## src/rtl/spi_mem_pkg.sv

```systemverilog
// Shared definitions for the SPI slave front end and the memory controller
// that consumes its byte stream.
package spi_mem_pkg;

  localparam int DEF_DATA_WIDTH = 8;

  typedef logic [1:0] spi_state_t;

  localparam spi_state_t ST_IDLE = 2'd0;
  localparam spi_state_t ST_CMD  = 2'd1;
  localparam spi_state_t ST_DATA = 2'd2;

  // Command bit carried in the MSB of the first byte of every frame
  localparam logic RW_WRITE = 1'b1;
  localparam logic RW_READ  = 1'b0;

endpackage

```

## src/rtl/spi_slave_if_if.sv

```systemverilog
// SPI pins plus the byte-level link to the memory controller.
// Handshake: transaction_done is a one-clk strobe qualifying rx_data (no back-pressure);
// spi_load_en is a one-clk strobe qualifying tx_data (always accepted).
interface spi_slave_if_if #(
  parameter int DATA_WIDTH = spi_mem_pkg::DEF_DATA_WIDTH
);
  logic                  sclk;
  logic                  cs_n;
  logic                  mosi;
  logic                  miso;
  logic [DATA_WIDTH-1:0] rx_data;
  logic                  transaction_done;
  logic                  read_write;
  logic                  frame_active;
  logic                  spi_load_en;
  logic [DATA_WIDTH-1:0] tx_data;

  modport slave (
    input  sclk, cs_n, mosi, spi_load_en, tx_data,
    output miso, rx_data, transaction_done, read_write, frame_active
  );

  modport master (
    output sclk, cs_n, mosi, spi_load_en, tx_data,
    input  miso, rx_data, transaction_done, read_write, frame_active
  );
endinterface

```

## src/rtl/spi_slave_if_sync.sv

```systemverilog
// Multi-flop synchroniser for one asynchronous input with rise/fall pulses
// derived from the last two synchronised samples. STAGES must be at least 2.
module sync_edge_det #(
  parameter int   STAGES    = 2,
  parameter logic RESET_VAL = 1'b0
) (
  input  logic clk,
  input  logic reset_n,
  input  logic d,
  output logic q,
  output logic rise,
  output logic fall
);

  logic [STAGES-1:0] sync_q;
  logic              q_d;

  always_ff @(posedge clk or negedge reset_n) begin
    if (!reset_n) begin
      sync_q <= {STAGES{RESET_VAL}};
      q_d    <= RESET_VAL;
    end else begin
      sync_q <= {sync_q[STAGES-2:0], d};
      q_d    <= sync_q[STAGES-1];
    end
  end

  assign q    = sync_q[STAGES-1];
  assign rise = q & ~q_d;
  assign fall = ~q & q_d;

endmodule

```

## src/rtl/spi_slave_if.sv

```systemverilog
// SPI mode-0 slave front end: oversampled inputs, byte deserialiser, command
// bit capture and MISO serialiser feeding the memory controller FSM.
module spi_slave_if
  import spi_mem_pkg::*;
#(
  parameter int DATA_WIDTH  = DEF_DATA_WIDTH,
  parameter int SYNC_STAGES = 2
) (
  input  logic          clk,
  input  logic          reset_n,
  spi_slave_if_if.slave bus,
  output logic [1:0]    fsm_state
);

  localparam int CNT_W = $clog2(DATA_WIDTH);

  logic sclk_s, sclk_rise, sclk_fall;
  logic cs_n_s, cs_rise, cs_fall;
  logic mosi_s, mosi_rise, mosi_fall;
  logic unused_edges;

  sync_edge_det #(.STAGES(SYNC_STAGES), .RESET_VAL(1'b0)) u_sync_sclk (
    .clk(clk), .reset_n(reset_n), .d(bus.sclk),
    .q(sclk_s), .rise(sclk_rise), .fall(sclk_fall)
  );

  sync_edge_det #(.STAGES(SYNC_STAGES), .RESET_VAL(1'b1)) u_sync_cs_n (
    .clk(clk), .reset_n(reset_n), .d(bus.cs_n),
    .q(cs_n_s), .rise(cs_rise), .fall(cs_fall)
  );

  sync_edge_det #(.STAGES(SYNC_STAGES), .RESET_VAL(1'b0)) u_sync_mosi (
    .clk(clk), .reset_n(reset_n), .d(bus.mosi),
    .q(mosi_s), .rise(mosi_rise), .fall(mosi_fall)
  );

  // Frame exit is level-based on cs_n_s, so the cs_n rise pulse is redundant
  assign unused_edges = ^{sclk_s, cs_rise, mosi_rise, mosi_fall};

  spi_state_t            state_q, state_d;
  logic [CNT_W-1:0]      bit_cnt_q;
  logic [DATA_WIDTH-1:0] rx_shift_q;
  logic [DATA_WIDTH-1:0] tx_shift_q;
  logic [DATA_WIDTH-1:0] byte_buf_q;
  logic                  byte_done_q;
  logic                  byte_cmd_q;
  logic [DATA_WIDTH-1:0] rx_data_q;
  logic                  done_q;
  logic                  rw_q;

  logic active;
  logic leaving;
  logic rx_take;
  logic last_bit;
  logic byte_end;

  // Edges are still accepted in the clk where cs_n_s rises: state is not yet IDLE
  assign active   = (state_q != ST_IDLE);
  assign leaving  = active && cs_n_s;
  assign rx_take  = active && sclk_rise;
  assign last_bit = (bit_cnt_q == CNT_W'(DATA_WIDTH-1));
  assign byte_end = rx_take && last_bit;

  always_comb begin
    state_d = state_q;
    case (state_q)
      ST_IDLE: if (cs_fall)        state_d = ST_CMD;
      ST_CMD:  if (cs_n_s)         state_d = ST_IDLE;
               else if (byte_end)  state_d = ST_DATA;
      ST_DATA: if (cs_n_s)         state_d = ST_IDLE;
      default:                     state_d = ST_IDLE;
    endcase
  end

  always_ff @(posedge clk or negedge reset_n) begin
    if (!reset_n) begin
      state_q    <= ST_IDLE;
      bit_cnt_q  <= '0;
      rx_shift_q <= '0;
    end else begin
      state_q <= state_d;
      if (leaving) begin
        bit_cnt_q  <= '0;
        rx_shift_q <= '0;
      end else if (rx_take) begin
        bit_cnt_q  <= last_bit ? '0 : bit_cnt_q + 1'b1;
        rx_shift_q <= {rx_shift_q[DATA_WIDTH-2:0], mosi_s};
      end
    end
  end

  // Completed byte is parked one clk so a coincident frame exit cannot lose it
  always_ff @(posedge clk or negedge reset_n) begin
    if (!reset_n) begin
      byte_done_q <= 1'b0;
      byte_cmd_q  <= 1'b0;
      byte_buf_q  <= '0;
      done_q      <= 1'b0;
      rx_data_q   <= '0;
      rw_q        <= RW_READ;
    end else begin
      byte_done_q <= byte_end;
      if (byte_end) begin
        byte_buf_q <= {rx_shift_q[DATA_WIDTH-2:0], mosi_s};
        byte_cmd_q <= (state_q == ST_CMD);
      end
      done_q <= byte_done_q;
      if (byte_done_q) begin
        rx_data_q <= byte_buf_q;
        if (byte_cmd_q) rw_q <= byte_buf_q[DATA_WIDTH-1];
      end
    end
  end

  // A load beats a coincident falling edge so the new MSB is never skipped
  always_ff @(posedge clk or negedge reset_n) begin
    if (!reset_n) begin
      tx_shift_q <= '0;
    end else if (bus.spi_load_en) begin
      tx_shift_q <= bus.tx_data;
    end else if (leaving) begin
      tx_shift_q <= '0;
    end else if (active && sclk_fall) begin
      tx_shift_q <= {tx_shift_q[DATA_WIDTH-2:0], 1'b0};
    end
  end

  assign bus.miso             = active & tx_shift_q[DATA_WIDTH-1];
  assign bus.rx_data          = rx_data_q;
  assign bus.transaction_done = done_q;
  assign bus.read_write       = rw_q;
  assign bus.frame_active     = ~cs_n_s;
  assign fsm_state            = state_q;

endmodule

```

## src/flat_wrapper.sv

```systemverilog
// flat-port wrapper written by rule: the top's interface ports become plain ports
module spi_slave_if_flat import spi_mem_pkg::*;
#(
  parameter int DATA_WIDTH  = DEF_DATA_WIDTH,
  parameter int SYNC_STAGES = 2
)
  (clk, reset_n, fsm_state, bus_sclk, bus_cs_n, bus_mosi, bus_spi_load_en, bus_tx_data, bus_miso, bus_rx_data, bus_transaction_done, bus_read_write, bus_frame_active);
  spi_slave_if_if #(.DATA_WIDTH(DATA_WIDTH)) bus_i ();
  input  logic clk;
  input  logic reset_n;
  output logic [1:0] fsm_state;
  input wire logic [$bits(bus_i.sclk)-1:0] bus_sclk;
  input wire logic [$bits(bus_i.cs_n)-1:0] bus_cs_n;
  input wire logic [$bits(bus_i.mosi)-1:0] bus_mosi;
  input wire logic [$bits(bus_i.spi_load_en)-1:0] bus_spi_load_en;
  input wire logic [$bits(bus_i.tx_data)-1:0] bus_tx_data;
  output wire logic [$bits(bus_i.miso)-1:0] bus_miso;
  output wire logic [$bits(bus_i.rx_data)-1:0] bus_rx_data;
  output wire logic [$bits(bus_i.transaction_done)-1:0] bus_transaction_done;
  output wire logic [$bits(bus_i.read_write)-1:0] bus_read_write;
  output wire logic [$bits(bus_i.frame_active)-1:0] bus_frame_active;
  assign bus_i.sclk = bus_sclk;
  assign bus_i.cs_n = bus_cs_n;
  assign bus_i.mosi = bus_mosi;
  assign bus_i.spi_load_en = bus_spi_load_en;
  assign bus_i.tx_data = bus_tx_data;
  assign bus_miso = bus_i.miso;
  assign bus_rx_data = bus_i.rx_data;
  assign bus_transaction_done = bus_i.transaction_done;
  assign bus_read_write = bus_i.read_write;
  assign bus_frame_active = bus_i.frame_active;
  spi_slave_if #(.DATA_WIDTH(DATA_WIDTH), .SYNC_STAGES(SYNC_STAGES)) u_core (.clk(clk), .reset_n(reset_n), .bus(bus_i), .fsm_state(fsm_state));
endmodule
```

## config.mk

```make
export PLATFORM = asap7
export DESIGN_NAME = spi_slave_if_flat
export DESIGN_NICKNAME = d
export VERILOG_FILES = /design/src/rtl/spi_mem_pkg.sv /design/src/rtl/spi_slave_if_if.sv /design/src/rtl/spi_slave_if_sync.sv /design/src/rtl/spi_slave_if.sv /design/src/flat_wrapper.sv
export SDC_FILE = /design/constraint.sdc
export NUM_CORES = 1
export LEC_CHECK = 0
export BUFFER_PORTS_ARGS = -buffer_cell BUFx2_ASAP7_75t_R
export CORE_MARGIN = 0.75
export CORE_UTILIZATION = 30
export CORNER = BC
export DETAILED_ROUTE_END_ITERATION = 10
export PLACE_DENSITY_LB_ADDON = 0.05
export SYNTH_ARGS = -nofsm -noshare
export SYNTH_HDL_FRONTEND = slang
export SYNTH_SLANG_ARGS = --single-unit
```

## constraint.sdc

```tcl
# times in ps, capacitances in fF
create_clock -name clk -period 222 [get_ports clk]
set_input_delay 22.2 -clock clk [delete_from_list [all_inputs] [get_ports clk]]
set_output_delay 22.2 -clock clk [all_outputs]
set_load 2 [all_outputs]
```

## Word-level counts from Yosys, hierarchy flattened

Cells that the tools add are included.

- Register bits after elaboration: 48
- Latch bits: 0
- Memory bits (writable): 0
- ROM bits: 0
- Input port bits: 14
- Output and inout port bits: 14
- Logic and storage cells: 52
- Memories kept: 0

- Add/subtract/negate cells: 1
- Multiply operators: 0
- Div/mod/pow operators: 0
- Magnitude comparators: 0
- Eq/ne operators: 6
- Shift operators: 0
- Multiplexer cells: 13
- Bitwise gates (word level): 7
- Reduce and logical (&&, ||, !) cells: 10

Operators by type and width:

| kind | count |
|---|---|
| 8-bit two-way mux | 3 |
| 7-bit two-way mux | 2 |
| 3-bit two-way mux | 3 |
| 2-bit two-way mux | 4 |
| 2-bit case mux with 3 select lines | 1 |
| 1-bit bitwise AND | 4 |
| 1-bit logical AND | 4 |
| 2-bit nonzero test | 2 |
| 3-bit by 1-bit adder with 3-bit output, second input constant | 1 |
| 3-bit equality test, second input constant | 1 |
| 3-bit by 2-bit != test with 1-bit output, second input constant | 1 |
| 1-bit NOT | 3 |
| 3-bit AND reduction | 1 |
| 3-bit nonzero test | 1 |
| 2-bit by 1-bit equality test with 1-bit output, second input constant | 1 |
| 2-bit equality test, second input constant | 1 |
| 2-bit logical NOT | 1 |
| 2-bit by 1-bit != test with 1-bit output, second input constant | 1 |
| 2-bit != test, second input constant | 1 |
| 2-bit AND reduction | 1 |

## Logic depth before layout (Yosys ltp)

Gate-level depths: netlist (run 1).

- Depth after elaboration: 7
- Gate-level depth with buffers: 7
- Gate-level depth less buffers: 5

## By module

Synthesis (run 1) repeated with hierarchy kept, for this count alone.

- Cell total of the unflattened synthesis: 206
- Area, all modules: 34.205 µm²

Modules (own cells, without submodules):

| module | instances | cells each | area an instance (µm²) | seq. area each (µm²) |
|---|---|---|---|---|
| spi_slave_if | 1 | 182 | 29.568 | 15.163 |
| sync_edge_det | 3 | 8 | 1.545 | 1.137 |

## Worst setup path before layout (run 1)

OpenSTA, ideal clock, no wires.

- Kind: register to register
- Start: reg u_core.state_q[0], in the netlist u_core.fsm_state[0]
- End: reg u_core.byte_buf_q[1]
- Library setup time: 14.6 ps
- Arrival: 163.7 ps
- Required time: 207.4 ps
- Path slack: 43.7 ps
- Stages on the path, launching flop included: 7
- Path buffers: 2
- Clock period less this slack: 178.3 ps
- Path through: DFFASRHQNx1 BUFx6f AO21x1 OR5x2 INVx6 BUFx12f OA21x2

- Cells in the longest elaborated chain, start to end: 3

Ends and longest elaborated chain:

| element | line | RTL |
|---|---|---|
| start, declared | spi_slave_if.sv:40 | `spi_state_t state_q, state_d;` |
| start signal, assigned | spi_slave_if.sv:81 | `state_q <= state_d;` |
| 2-bit nonzero test | spi_slave_if.sv:58 | `assign active = (state_q != ST_IDLE);` |
| 1-bit logical AND | spi_slave_if.sv:60 | `assign rx_take = active && sclk_rise;` |
| 1-bit logical AND | spi_slave_if.sv:62 | `assign byte_end = rx_take && last_bit;` |
| net u_core.byte_end | spi_slave_if.sv:55 | `logic byte_end;` |
| end signal, assigned | spi_slave_if.sv:104 | `byte_buf_q <= {rx_shift_q[DATA_WIDTH-2:0], mosi_s};` |
| end, declared | spi_slave_if.sv:44 | `logic [DATA_WIDTH-1:0] byte_buf_q;` |

The timed path passes the listed nets, and every way through them passes these cells.
A chain may end at the register's enable or synchronous reset.

## Worst setup path in the final report (run 1)

- Start: reg u_core.state_q[0], in the netlist u_core.fsm_state[0]
- End: reg u_core.tx_shift_q[2]

- Cells in the longest elaborated chain, start to end: 4
- Elaborated cells on any way between the ends: 6

Ends and longest elaborated chain:

| element | line | RTL |
|---|---|---|
| 2-bit nonzero test * | spi_slave_if.sv:58 |  |
| 1-bit logical AND | spi_slave_if.sv:59 | `assign leaving = active && cs_n_s;` |
| 8-bit two-way mux | spi_slave_if.sv:121 | `end else if (leaving) begin` |
| 8-bit two-way mux | spi_slave_if.sv:119 | `end else if (bus.spi_load_en) begin` |
| end signal, assigned | spi_slave_if.sv:120 | `tx_shift_q <= bus.tx_data;` |
| end signal, assigned | spi_slave_if.sv:124 | `tx_shift_q <= {tx_shift_q[DATA_WIDTH-2:0], 1'b0};` |
| end, declared | spi_slave_if.sv:43 | `logic [DATA_WIDTH-1:0] tx_shift_q;` |

Every way passes the cells marked *; elsewhere a longest branch is shown, timed or not.

==> summary.md, run 1 <==
| Metric | Value |
|---|---|
| Skew-Pair Late Insertion Delay | `41 ps` |
| Area fraction of the dominant cell type after synthesis | `0.618` |
| DP Cell Count | `315` |
| Via-to-Cell Ratio | `5.44` |
| Final wirelength | `487 um` |
| Ratio of cells with drive above 1 in the final layout | `0.327` |
| H-Tree Depth | `2` |
| CTS clk-pin slew, worst paths | `31 ps` |
| Row count | `36` |
| Dominant cell type by area after synthesis | `DFFASRHQNx1` |
| Hold Slack | `7.72 ps` |
| Peak supply drop | `roughly 4.8 mV` |
| Die Y-Extent | `roughly 11 um` |
| Setup_tns | `0 ps` |
| Non-Filler Instances | `350` |
| Fmax achieved | `5070 MHz` |
| CTS Hold Buffers Added | `28` |
| Largest net degree at the start of global routing | `37` |
| Syn Area/Cell | `0.169 um2` |
| Synth top area cells | `DFFASRHQNx1 62%, NAND2x1 8.9%, OA21x2 5.9%` |
| Synth Warn # | `1` |
| RD Place Congestion | `0.495` |
| Multi-input combinational cell area | `9.07 um2` |
| Via count | `around 1900` |
| Core area | `96.1 um2` |
| Filler Cells Inserted | `511` |
| PwrDens | `12200 mW/mm2` |
| Synth Instances | `174` |
| Critical path class | `reg2reg` |
| Leak pwr | `16.0 nW` |
| DRC Markers | `0` |
| WP data arrival | `226 ps` |
| Area of the die | `130 um2` |
| Slew @ Worst Pin | `~130 ps` |
| ANT nets after route | `0` |
| Final Hold Fails | `0` |
| Max_cap viols | `0` |
| Unique masters post-synth | `24` |
| Min-delay worst type | `in2async` |
| Register area share after synthesis | `0.618` |
| Fin crit share | `0.888` |
| CTS buffer count | `5` |
| Setup crit start kind | `flip-flop` |
| Slew margin rel. | `0.602` |
| Max Buffers Root-to-Sink | `2` |
| Critical Path RT | `251 ps` |
| Post-CTS Setup Inserts | `0` |
| Setup Viol. Count Final | `0` |
| Setup crit end kind | `flip-flop` |
| Nets | `292` |
| M2 Routed Length | `between 200 and 250 um` |
| Vias in the first global route | `1789` |
| Worst Clk Skew | `4.11 ps` |
| HPWL after DPL | `about 320 um` |
| Synth Cell Area | `29.5 um2` |
| First-pass GRT wire length | `between 800 and 900 um` |
| Post-CTS sizing | `0` |
| RSZ-0062 raised after global routing | `no` |
| M3 WL post-DR | `~230 um` |
| Port bufs | `27` |
| Status | `finished clean` |
| Gr usage total | `0.0478` |
| Minimum clock period | `197 ps` |
| CP max FO | `8` |
| TritonCTS clock tree | `done` |
| Clk Tree Root Cell | `BUFx2` |
| M4 routed WL | `29 um` |
| ANT cells | `0` |
| DR iter-0 viols | `44` |
| Global route overflow | `0` |
| Number of synthesized register bits | `48` |
| TritonCTS Sinks | `48` |
| WL/cell | `~1.4 um` |
| Drt pass-1 iters | `2` |
| I/O pins | `28` |
| Synthesis-to-finish area growth | `28.0%` |
| Fin. max-slew vios | `0` |
| Die width | `11.4 um` |
| Initial Util | `0.307` |
| Area occupied by registers | `roughly 18 um2` |
| PnR Total Power | `roughly 0.00046 W` |
## cells in the mapped netlist
cell type,instances
OA21x2,17
OR3x1,1
AO21x1,3
BUFx12f,1
NAND2x1,30
OAI22x1,7
OR5x2,1
NAND2x2,1
AND3x1,1
OA211x2,2
OR3x2,1
BUFx2,5
AOI21x1,4
TIEHIx1,1
INVx1,29
AO32x1,8
OR4x1,2
AND2x2,3
INVx6,1
BUFx6f,1
XOR2x2,1
NOR2x1,3
DFFASRHQNx1,48
OAI21x1,3
## flip-flops by register name (all words and copies together), names as in the netlist
signal / flops
u_core.byte_buf_q: 8
u_core.fsm_state: 2
u_core.bus.rx_data: 8
u_core.bus.read_write: 1
u_core.bit_cnt_q: 3
u_core.u_sync_cs_n.q_d: 1
u_core.tx_shift_q: 8
u_core.u_sync_mosi.sync_q: 2
u_core.u_sync_cs_n.sync_q: 2
u_core.byte_cmd_q: 1
u_core.byte_done_q: 1
u_core.u_sync_sclk.sync_q: 2
u_core.bus.transaction_done: 1
u_core.u_sync_sclk.q_d: 1
u_core.rx_shift_q: 7
## cell type report
class,instances,share of cell area
tie cells,48,0.0557
inverters,30,0.0367
multi-input cells,88,0.241
flip-flops and latches,48,0.483
repair buffers,57,0.111
clock buffers,7,0.0178
well taps,72,0.0557
## cell usage in the layout (no fill, tap or decap)
cell	synthesis	layout
AND2x2	3	3
OAI22x1	7	7
OR5x2	1	1
AO32x1	8	8
NOR2x1	3	3
BUFx3	0	2
DFFASRHQNx1	48	48
AO21x1	3	3
BUFx12	0	1
AND3x1	1	1
INVx1	29	29
NAND2x1	30	30
OA21x2	17	17
OAI21x1	3	3
XOR2x2	1	1
TIEHIx1	1	48
OR4x1	2	2
OR3x1	1	1
AOI21x1	4	4
OA211x2	2	2
INVx6	1	1
NAND2x2	1	1
OR3x2	1	1
BUFx2	5	61
## worst max-delay path, cell delays in order, from the launching register on
cell	delay, ps
DFFASRHQNx1	63
AND2x2	29
OR3x1	44
NAND2x1	15
AO32x1	18
BUFx2	13
## worst paths after layout
path,startpoint,to,slack (ps),depth (start not counted)
min reg2reg,u_core.u_sync_cs_n.sync_q[0]$_DFF_PN1_,u_core.u_sync_cs_n.sync_q[1]$_DFF_PN1_,31,1
max in group asynchronous,reset_n,u_core.byte_buf_q[4]$_DFFE_PN0P_,150,3
min,reset_n,u_core.tx_shift_q[4]$_DFFE_PN0P_,8,2
max reg2reg,u_core.fsm_state[0]$_DFFE_PN0P_,u_core.tx_shift_q[2]$_DFFE_PN0P_,25,5
max,u_core.fsm_state[0]$_DFFE_PN0P_,u_core.tx_shift_q[2]$_DFFE_PN0P_,25,5
min in group clk,bus_spi_load_en,u_core.tx_shift_q[0]$_DFFE_PN0P_,12,3
## metrics by stage
stage                     instance area, um2  utilization  worst slack, ps
final                                   37.7        0.393             24.8
after CTS                               37.7        0.393             24.9
after global placement                  35.0        0.364             40.2
after global routing                    37.7        0.393             16.8
after floorplan                         31.5            -             43.7
after detailed placement                35.0        0.364             38.5
## routing by layer
metal,GRT usage,part of all wire
M5,0.0147,0.027
M2,0.114,0.43
M7,0,0
M6,0,0
M3,0.0894,0.48
M4,0.0165,0.060
## kinds of logic (layout without fill, tap and decap cells)
| group | after synthesis | in the layout | share of synthesized area |
|---|---|---|---|
| and+or+nand+nor | 43 | 43 | 0.133 |
| AOI/OAI and AO/OA | 44 | 44 | 0.170 |
| other | 1 | 48 | 0.00148 |
| DFF | 48 | 48 | 0.618 |
| buffers and inverters | 37 | 94 | 0.0732 |
| xor gates and xnor gates | 1 | 1 | 0.00544 |
## where the power goes
group / internal, W / switching [W] / leakage, nW
clock network: 0.0000671 / 0.000100 / 0.489
logic: 0.0000287 / 0.0000340 / 10.4
registers: 0.000217 / 0.0000110 / 5.08
(Power assumes the default switching activity.)
==> run 2, diff against run 1 <==
- PLACE_DENSITY: not set -> 0.48
- PLACE_DENSITY_LB_ADDON: 0.05 -> not set
==> run 2 against run 1 <==
  * Register-to-register slack better by 2 ps
  * Sequential share of layout area is 0.64 points lower
  * Routed wire length is 9.7% lower
  * Design area is 1.4% higher
  * Power is 1.7% higher
  * Critical endpoint is now u_core.tx_shift_q[5]$_DFFE_PN0P_
==> summary.md, run 2 (synthesis gave the netlist of run 1 again) <==
| Metric | Value |
|---|---|
| Initial Util | `0.307 (unchanged)` |
| Gr usage total | `0.0440 (-0.00379)` |
| Final Hold Fails | `0 (unchanged)` |
| Ratio of cells with drive above 1 in the final layout | `0.344 (+0.0165)` |
| Leading cell type in the layout, fill and taps excluded | `BUFx2` |
| Post-CTS Setup Inserts | `0 (unchanged)` |
| Combinational Power Share | `0.140 (+0.003)` |
| PwrDens | `12200 mW/mm2 (+0.36%)` |
| Global route overflow | `0 (unchanged)` |
| Crit-path cells | `AND2x2 > OR3x1 > NAND2x1 > AO32x1 > BUFx2` |
| Fin. max-slew vios | `0 (unchanged)` |
| Final Util | `0.398 (+0.00531)` |
| Core area | `96.1 um2 (unchanged)` |
| RSZ-0062 raised after global routing | `no` |
| Fin crit share | `0.880 (-0.00861)` |
| Die width | `11.4 um (unchanged)` |
| Hold Slack | `4.58 ps (-3.14 ps)` |
| Setup crit end kind | `flip-flop` |
| CTS buffer count | `5 (unchanged)` |
| DRC Markers | `0 (unchanged)` |
| Worst path top cell family by delay | `simple AND/OR/NAND/NOR gates` |
| Min-delay worst type | `in2async` |
| Area of the die | `130 um2 (unchanged)` |
| Slew margin rel. | `0.658 (+0.0554)` |
| Status | `finished clean` |
| Max Buffers Root-to-Sink | `2 (unchanged)` |
| PnR Total Power | `0.000466 W (+1.7%)` |
| H-Tree Depth | `2 (unchanged)` |
| Critical Path RT | `255 ps (+4 ps)` |
| Worst r2r src | `u_core.fsm_state[0]$_DFFE_PN0P_` |
| Critical path's slowest cell | `DFFASRHQNx1` |
| Final wirelength | `440 um (-9.7%)` |
| First-pass GRT wire length | `772 um (-5.9%)` |
| Bufs and invs on worst path | `1 (unchanged)` |
| Drt pass-1 iters | `3 (+1)` |
| Power share of the clock group | `0.372 (+0.006)` |
| Int Power | `0.000317 W (+1.4%)` |
| Largest net degree at the start of global routing | `33 (-11%)` |
| Synthesis-to-finish area growth | `29.7%` |
| CTS clk-pin slew, worst paths | `32 ps (+2 ps)` |
| Fmax achieved | `5120 MHz (+0.98%)` |
| TritonCTS clock tree | `done` |
| Via-to-Cell Ratio | `5.21 (-4.2%)` |
| Non-Filler Instances | `357 (+2.0%)` |
| Worst path max stage delay | `63 ps (about the same)` |
| ANT cells | `0 (unchanged)` |
| Max_cap viols | `0 (unchanged)` |
| Minimum clock period | `195 ps (-1.91 ps)` |
| HPWL after DPL | `304 um (-6.3%)` |
| Highest-count cells in the layout ignoring fill and taps | `67 x BUFx2, 48 x DFFASRHQNx1, 48 x TIEHIx1, 30 x NAND2x1, 29 x INVx1` |
| Setup crit start kind | `flip-flop` |
| Sequential Power Share | `0.489 (-0.008)` |
| RD Place Congestion | `0.552 (+12%)` |
| Row count | `36 (unchanged)` |
| Multi-input combinational cell area | `9.07 um2 (unchanged)` |
| Slew @ Worst Pin | `110 ps (-17.7 ps)` |
| Peak supply drop | `4.25 mV (-12%)` |
| DP Cell Count | `315 (unchanged)` |
| ANT nets after route | `0 (unchanged)` |
| Setup_tns | `0 ps (unchanged)` |
| Port bufs | `27 (unchanged)` |
| Vias in the first global route | `1741 (-2.7%)` |
| Critical path class | `reg2reg` |
| DR iter-0 viols | `51 (+16%)` |
| I/O pins | `28 (unchanged)` |
| Switch Pwr | `0.000149 W (+2.4%)` |
| Leak pwr | `16.3 nW (+1.9%)` |
| Skew-Pair Late Insertion Delay | `41 ps (about the same)` |
| Via count | `1861 (-2.3%)` |
| Clk Tree Root Cell | `BUFx2` |
| Setup Viol. Count Final | `0 (unchanged)` |
| Die Y-Extent | `11.4 um (unchanged)` |
| Filler Cells Inserted | `502 (-1.8%)` |
| Worst Clk Skew | `4.09 ps (-0.0253 ps)` |
| Nets | `298 (+2.1%)` |
| Area occupied by registers | `18.2 um2 (unchanged)` |
| CP Launch Point | `u_core.fsm_state[0]$_DFFE_PN0P_` |
| CP max FO | `8 (unchanged)` |
| Switching share of total power | `0.320 (+0.00222)` |
| WL/cell | `1.23 um (-11%)` |
| TritonCTS Sinks | `48 (unchanged)` |
| WP data arrival | `228 ps (+2 ps)` |
==> run 2: changes by cell type in the layout (fill, tap and decap cells not counted), sizes merged <==
| cell | previous run | this run |
|---|---|---|
| INV | 30 | 31 |
| BUF | 64 | 70 |
==> run 2: path summary, 6_finish.rpt <==
path                                                     endpoint  slack [ps]  depth (start not counted)
setup / recovery                 u_core.tx_shift_q[5]$_DFFE_PN0P_          27                          5
hold / removal                   u_core.tx_shift_q[4]$_DFFE_PN0P_           5                          2
setup reg to reg                 u_core.tx_shift_q[5]$_DFFE_PN0P_          27                          5
hold reg to reg            u_core.u_sync_mosi.sync_q[1]$_DFF_PN0_          31                          1
max in group asynchronous         u_core.bit_cnt_q[0]$_DFFE_PN0P_         150                          3
min in group clk                 u_core.tx_shift_q[0]$_DFFE_PN0P_          11                          3
==> run 2: layer usage <==
metal / global-route usage / wire length, um / up-vias
M1: - / - / 734
M2: 0.104 / 196 / 1037
M3: 0.0844 / 208 / 69
M4: 0.0150 / 23 / 21
M5: 0.0122 / 11 / 0
M6: 0 / 0 / 0
M7: 0 / 0 / -
==> run 2: what timing repair did <==
| item | in CTS | in global routing |
|---|---|---|
| resized for setup | 0 | 0 |
| hold endpoints to repair | 39 | 0 |
| hold buffers | 34 | 0 |
==> run 2: final cells by class <==
cell class / count / area share
Sequential cell: 48 / 0.476
Multi-Input combinational cell: 88 / 0.237
Timing Repair Buffer: 63 / 0.121
Tap cell: 72 / 0.0549
Tie cell: 48 / 0.0549
Inverter: 30 / 0.0362
Clock buffer: 7 / 0.0176
Clock inverter: 1 / 0.00191
==> run 2: worst reg2reg max path: stages, from the launching register on <==
cell and delay [ps]:
DFFASRHQNx1 63, AND2x2 29, OR3x1 46, NAND2x1 17, AO32x1 19, BUFx2 13
==> run 2: metrics by stage <==
stage | cell area [um2] | worst slack, ps
2_1_floorplan | 31.5 | 43.7
3_3_place_gp | 35.0 | 41.2
3_5_place_dp | 35.0 | 39.6
4_1_cts | 38.2 | 27.9
5_1_grt | 38.2 | 21.8
6_report | 38.2 | 26.7
==> run 2: power groups by stage <==
stage,clock (W),sequential [W],combinational [W]
floorplan,0,0.000233,0.0000353
global placement,0,0.000234,0.0000492
detailed placement,0,0.000234,0.0000494
CTS,0.000178,0.000228,0.0000649
global route,0.000188,0.000229,0.0000691
finish,0.000173,0.000228,0.0000650
==> run 3, diff against run 2 <==
- PLACE_DENSITY: 0.48 -> 0.46
- TNS_END_PERCENT: not set -> 10
==> run 3 against run 2 <==
  * Via count rose by 0.75%
  * Utilization grew 0.27 points
  * Sequential power about the same
  * Clock skew is 0.53 ps higher
  * Flip-flop and latch count stayed put
  * Register-to-register slack is essentially flat
  * Count of clock-buffer cells in the layout rose by 1
  * Routed wire length increased by 3.6%
  * First-iteration DRC count grew 5.9%
  * Clock power grew 25%
  * Power increased by 9.3%
  * Worst hold slack got worse by 3.2 ps
  * Critical endpoint unchanged
  * Largest cell class unchanged
==> summary.md, run 3 (synthesis gave the netlist of run 1 again) <==
| Metric | Value |
|---|---|
| Status | `finished clean` |
| Die width | `11.4 um (unchanged)` |
| Core area | `96.1 um2 (unchanged)` |
| Gr usage total | `0.0461 (+0.00213)` |
| Largest net degree at the start of global routing | `30 (-9.1%)` |
| Worst r2r src | `u_core.fsm_state[0]$_DFFE_PN0P_` |
| Reg2Reg Setup Slack | `28 ps (about the same)` |
| HPWL after DPL | `309 um (+1.4%)` |
| Slew @ Worst Pin | `101 ps (-8.24 ps)` |
| Post-CTS Setup Inserts | `0 (unchanged)` |
| TritonCTS clock tree | `done` |
| Critical path's slowest cell | `DFFASRHQNx1` |
| Filler Cells Inserted | `512 (+2.0%)` |
| Via-to-Cell Ratio | `5.25 (+0.75%)` |
| WL/cell | `1.28 um (+3.6%)` |
| PwrDens | `13200 mW/mm2 (+8.5%)` |
| RSZ-0062 raised after global routing | `no` |
| Drt pass-1 iters | `2 (-1)` |
| ANT nets after route | `0 (unchanged)` |
| WP data arrival | `227 ps (about the same)` |
| Global route overflow | `0 (unchanged)` |
| Ratio of cells with drive above 1 in the final layout | `0.344 (unchanged)` |
| CP max FO | `8 (unchanged)` |
| Leak pwr | `16.6 nW (+1.8%)` |
| Bufs and invs on worst path | `1 (unchanged)` |
| Switch Pwr | `0.000150 W (+0.44%)` |
| Sequential Power Share | `0.447 (-0.042)` |
| Worst Clk Skew | `4.61 ps (+0.527 ps)` |
| H-Tree Depth | `2 (unchanged)` |
| Power share of the clock group | `0.425 (+0.053)` |
| Port bufs | `27 (unchanged)` |
| Crit-path cells | `AND2x2 > OR3x1 > NAND2x1 > AO32x1 > BUFx2` |
| RD Place Congestion | `0.542 (-1.9%)` |
| First-pass GRT wire length | `804 um (+4.1%)` |
| Setup crit end kind | `flip-flop` |
| Worst path top cell family by delay | `simple AND/OR/NAND/NOR gates` |
| DP Cell Count | `315 (unchanged)` |
| Clk Tree Root Cell | `BUFx2` |
| Critical Path RT | `255 ps (about the same)` |
| Fin crit share | `0.875 (-0.00466)` |
| CTS buffer count | `5 (unchanged)` |
| Nets | `298 (unchanged)` |
| DRC Markers | `0 (unchanged)` |
| Non-Filler Instances | `357 (unchanged)` |
| Peak supply drop | `2.94 mV (-31%)` |
| Highest-count cells in the layout ignoring fill and taps | `66 x BUFx2, 48 x DFFASRHQNx1, 48 x TIEHIx1, 30 x NAND2x1, 29 x INVx1` |
| Setup_tns | `0 ps (unchanged)` |
| Max_cap viols | `0 (unchanged)` |
| Min-delay worst type | `in2async` |
| Fin. max-slew vios | `0 (unchanged)` |
| Setup Viol. Count Final | `0 (unchanged)` |
| Critical path class | `reg2reg` |
| Int Power | `0.000360 W (+13%)` |
| Initial Util | `0.307 (unchanged)` |
| TritonCTS Sinks | `48 (unchanged)` |
| Max Buffers Root-to-Sink | `2 (unchanged)` |
| Die Y-Extent | `11.4 um (unchanged)` |
| Worst r2r path cells | `5 (unchanged)` |
| Leading cell type in the layout, fill and taps excluded | `BUFx2` |
| Slew margin rel. | `0.683 (+0.0257)` |
| Combinational Power Share | `0.128 (-0.012)` |
| Fmax achieved | `5150 MHz (+0.53%)` |
| Vias in the first global route | `1844 (+5.9%)` |
| Reg-to-reg critical path endpoint | `u_core.tx_shift_q[5]$_DFFE_PN0P_` |
| Skew-Pair Late Insertion Delay | `41 ps (about the same)` |
| Final wirelength | `456 um (+3.6%)` |
| Switching share of total power | `0.294 (-0.0258)` |
| Minimum clock period | `194 ps (-1.03 ps)` |
| DR iter-0 viols | `54 (+5.9%)` |
| Row count | `36 (unchanged)` |
| Area of the die | `130 um2 (unchanged)` |
| PnR Total Power | `0.000509 W (+9.3%)` |
| Setup crit start kind | `flip-flop` |
| ANT cells | `0 (unchanged)` |
| Worst path max stage delay | `63 ps (about the same)` |
| Synthesis-to-finish area growth | `30.6%` |
| Final Hold Fails | `0 (unchanged)` |
| I/O pins | `28 (unchanged)` |
| Via count | `1875 (+0.75%)` |
| CTS clk-pin slew, worst paths | `33 ps (about the same)` |
==> run 3: cell count changes in the layout (fill, tap and decap cells not counted) <==
cell	change
BUFx8	+1
BUFx12	+1
INVx3	-1
BUFx2	-1
==> run 3: repair_timing <==
| item | in CTS | in global routing |
|---|---|---|
| hold buffers | 34 | 0 |
| resized for setup | 0 | 0 |
| endpoints found under the hold margin | 36 | 0 |
==> run 3: per-layer routing <==
layer  global-route usage  up-vias  routed length (um)
M1                      -      734                   -
M2                  0.100     1078                 194
M3                 0.0941       47                 228
M4                 0.0177       16                  23
M5                 0.0131        0                   9
M6                      0        0                   0
M7                      0        -                   0
==> run 3: worst max path at each step <==
stage | start | cells past startpoint | endpoint | slack, ps
2_1_floorplan | u_core.fsm_state[0]$_DFFE_PN0P_ | 6 | u_core.byte_buf_q[1]$_DFFE_PN0P_ | 44
3_3_place_gp | u_core.fsm_state[0]$_DFFE_PN0P_ | 4 | u_core.fsm_state[1]$_DFFE_PN0P_ | 41
3_5_place_dp | u_core.fsm_state[0]$_DFFE_PN0P_ | 4 | u_core.fsm_state[1]$_DFFE_PN0P_ | 40
4_1_cts | u_core.fsm_state[0]$_DFFE_PN0P_ | 5 | u_core.tx_shift_q[2]$_DFFE_PN0P_ | 29
5_1_grt | u_core.fsm_state[0]$_DFFE_PN0P_ | 5 | u_core.tx_shift_q[4]$_DFFE_PN0P_ | 21
6_report | u_core.fsm_state[0]$_DFFE_PN0P_ | 5 | u_core.tx_shift_q[5]$_DFFE_PN0P_ | 28
==> run 3: layout make-up <==
| cell class | instances | area [um2] | area share |
|---|---|---|---|
| inverter | 30 | 1.39 | 0.0360 |
| timing repair buffer | 63 | 4.62 | 0.120 |
| multi-input combinational | 88 | 9.07 | 0.236 |
| clock buffer | 8 | 1.01 | 0.0261 |
| tap | 72 | 2.10 | 0.0546 |
| sequential | 48 | 18.2 | 0.473 |
| tie | 48 | 2.10 | 0.0546 |
==> run 3: power groups by stage <==
stage	Sequential, W	Clock [W]	Combinational (W)
after floorplan	0.000233	0	0.0000353
after global placement	0.000234	0	0.0000493
after detailed placement	0.000234	0	0.0000494
after CTS	0.000228	0.000221	0.0000649
after global routing	0.000229	0.000231	0.0000695
final	0.000228	0.000216	0.0000650
==> run 3: metrics by stage <==
stage | utilization | setup WS, ps | cell area, um2 | hold WS [ps]
after floorplan | - | 43.7 | 31.5 | -3.59
after global placement | 0.364 | 40.9 | 35.0 | 23.2
after detailed placement | 0.364 | 40.1 | 35.0 | 23.3
after CTS | 0.401 | 28.9 | 38.5 | 2.73
after global routing | 0.401 | 20.8 | 38.5 | 1.32
final | 0.401 | 27.7 | 38.5 | 1.35
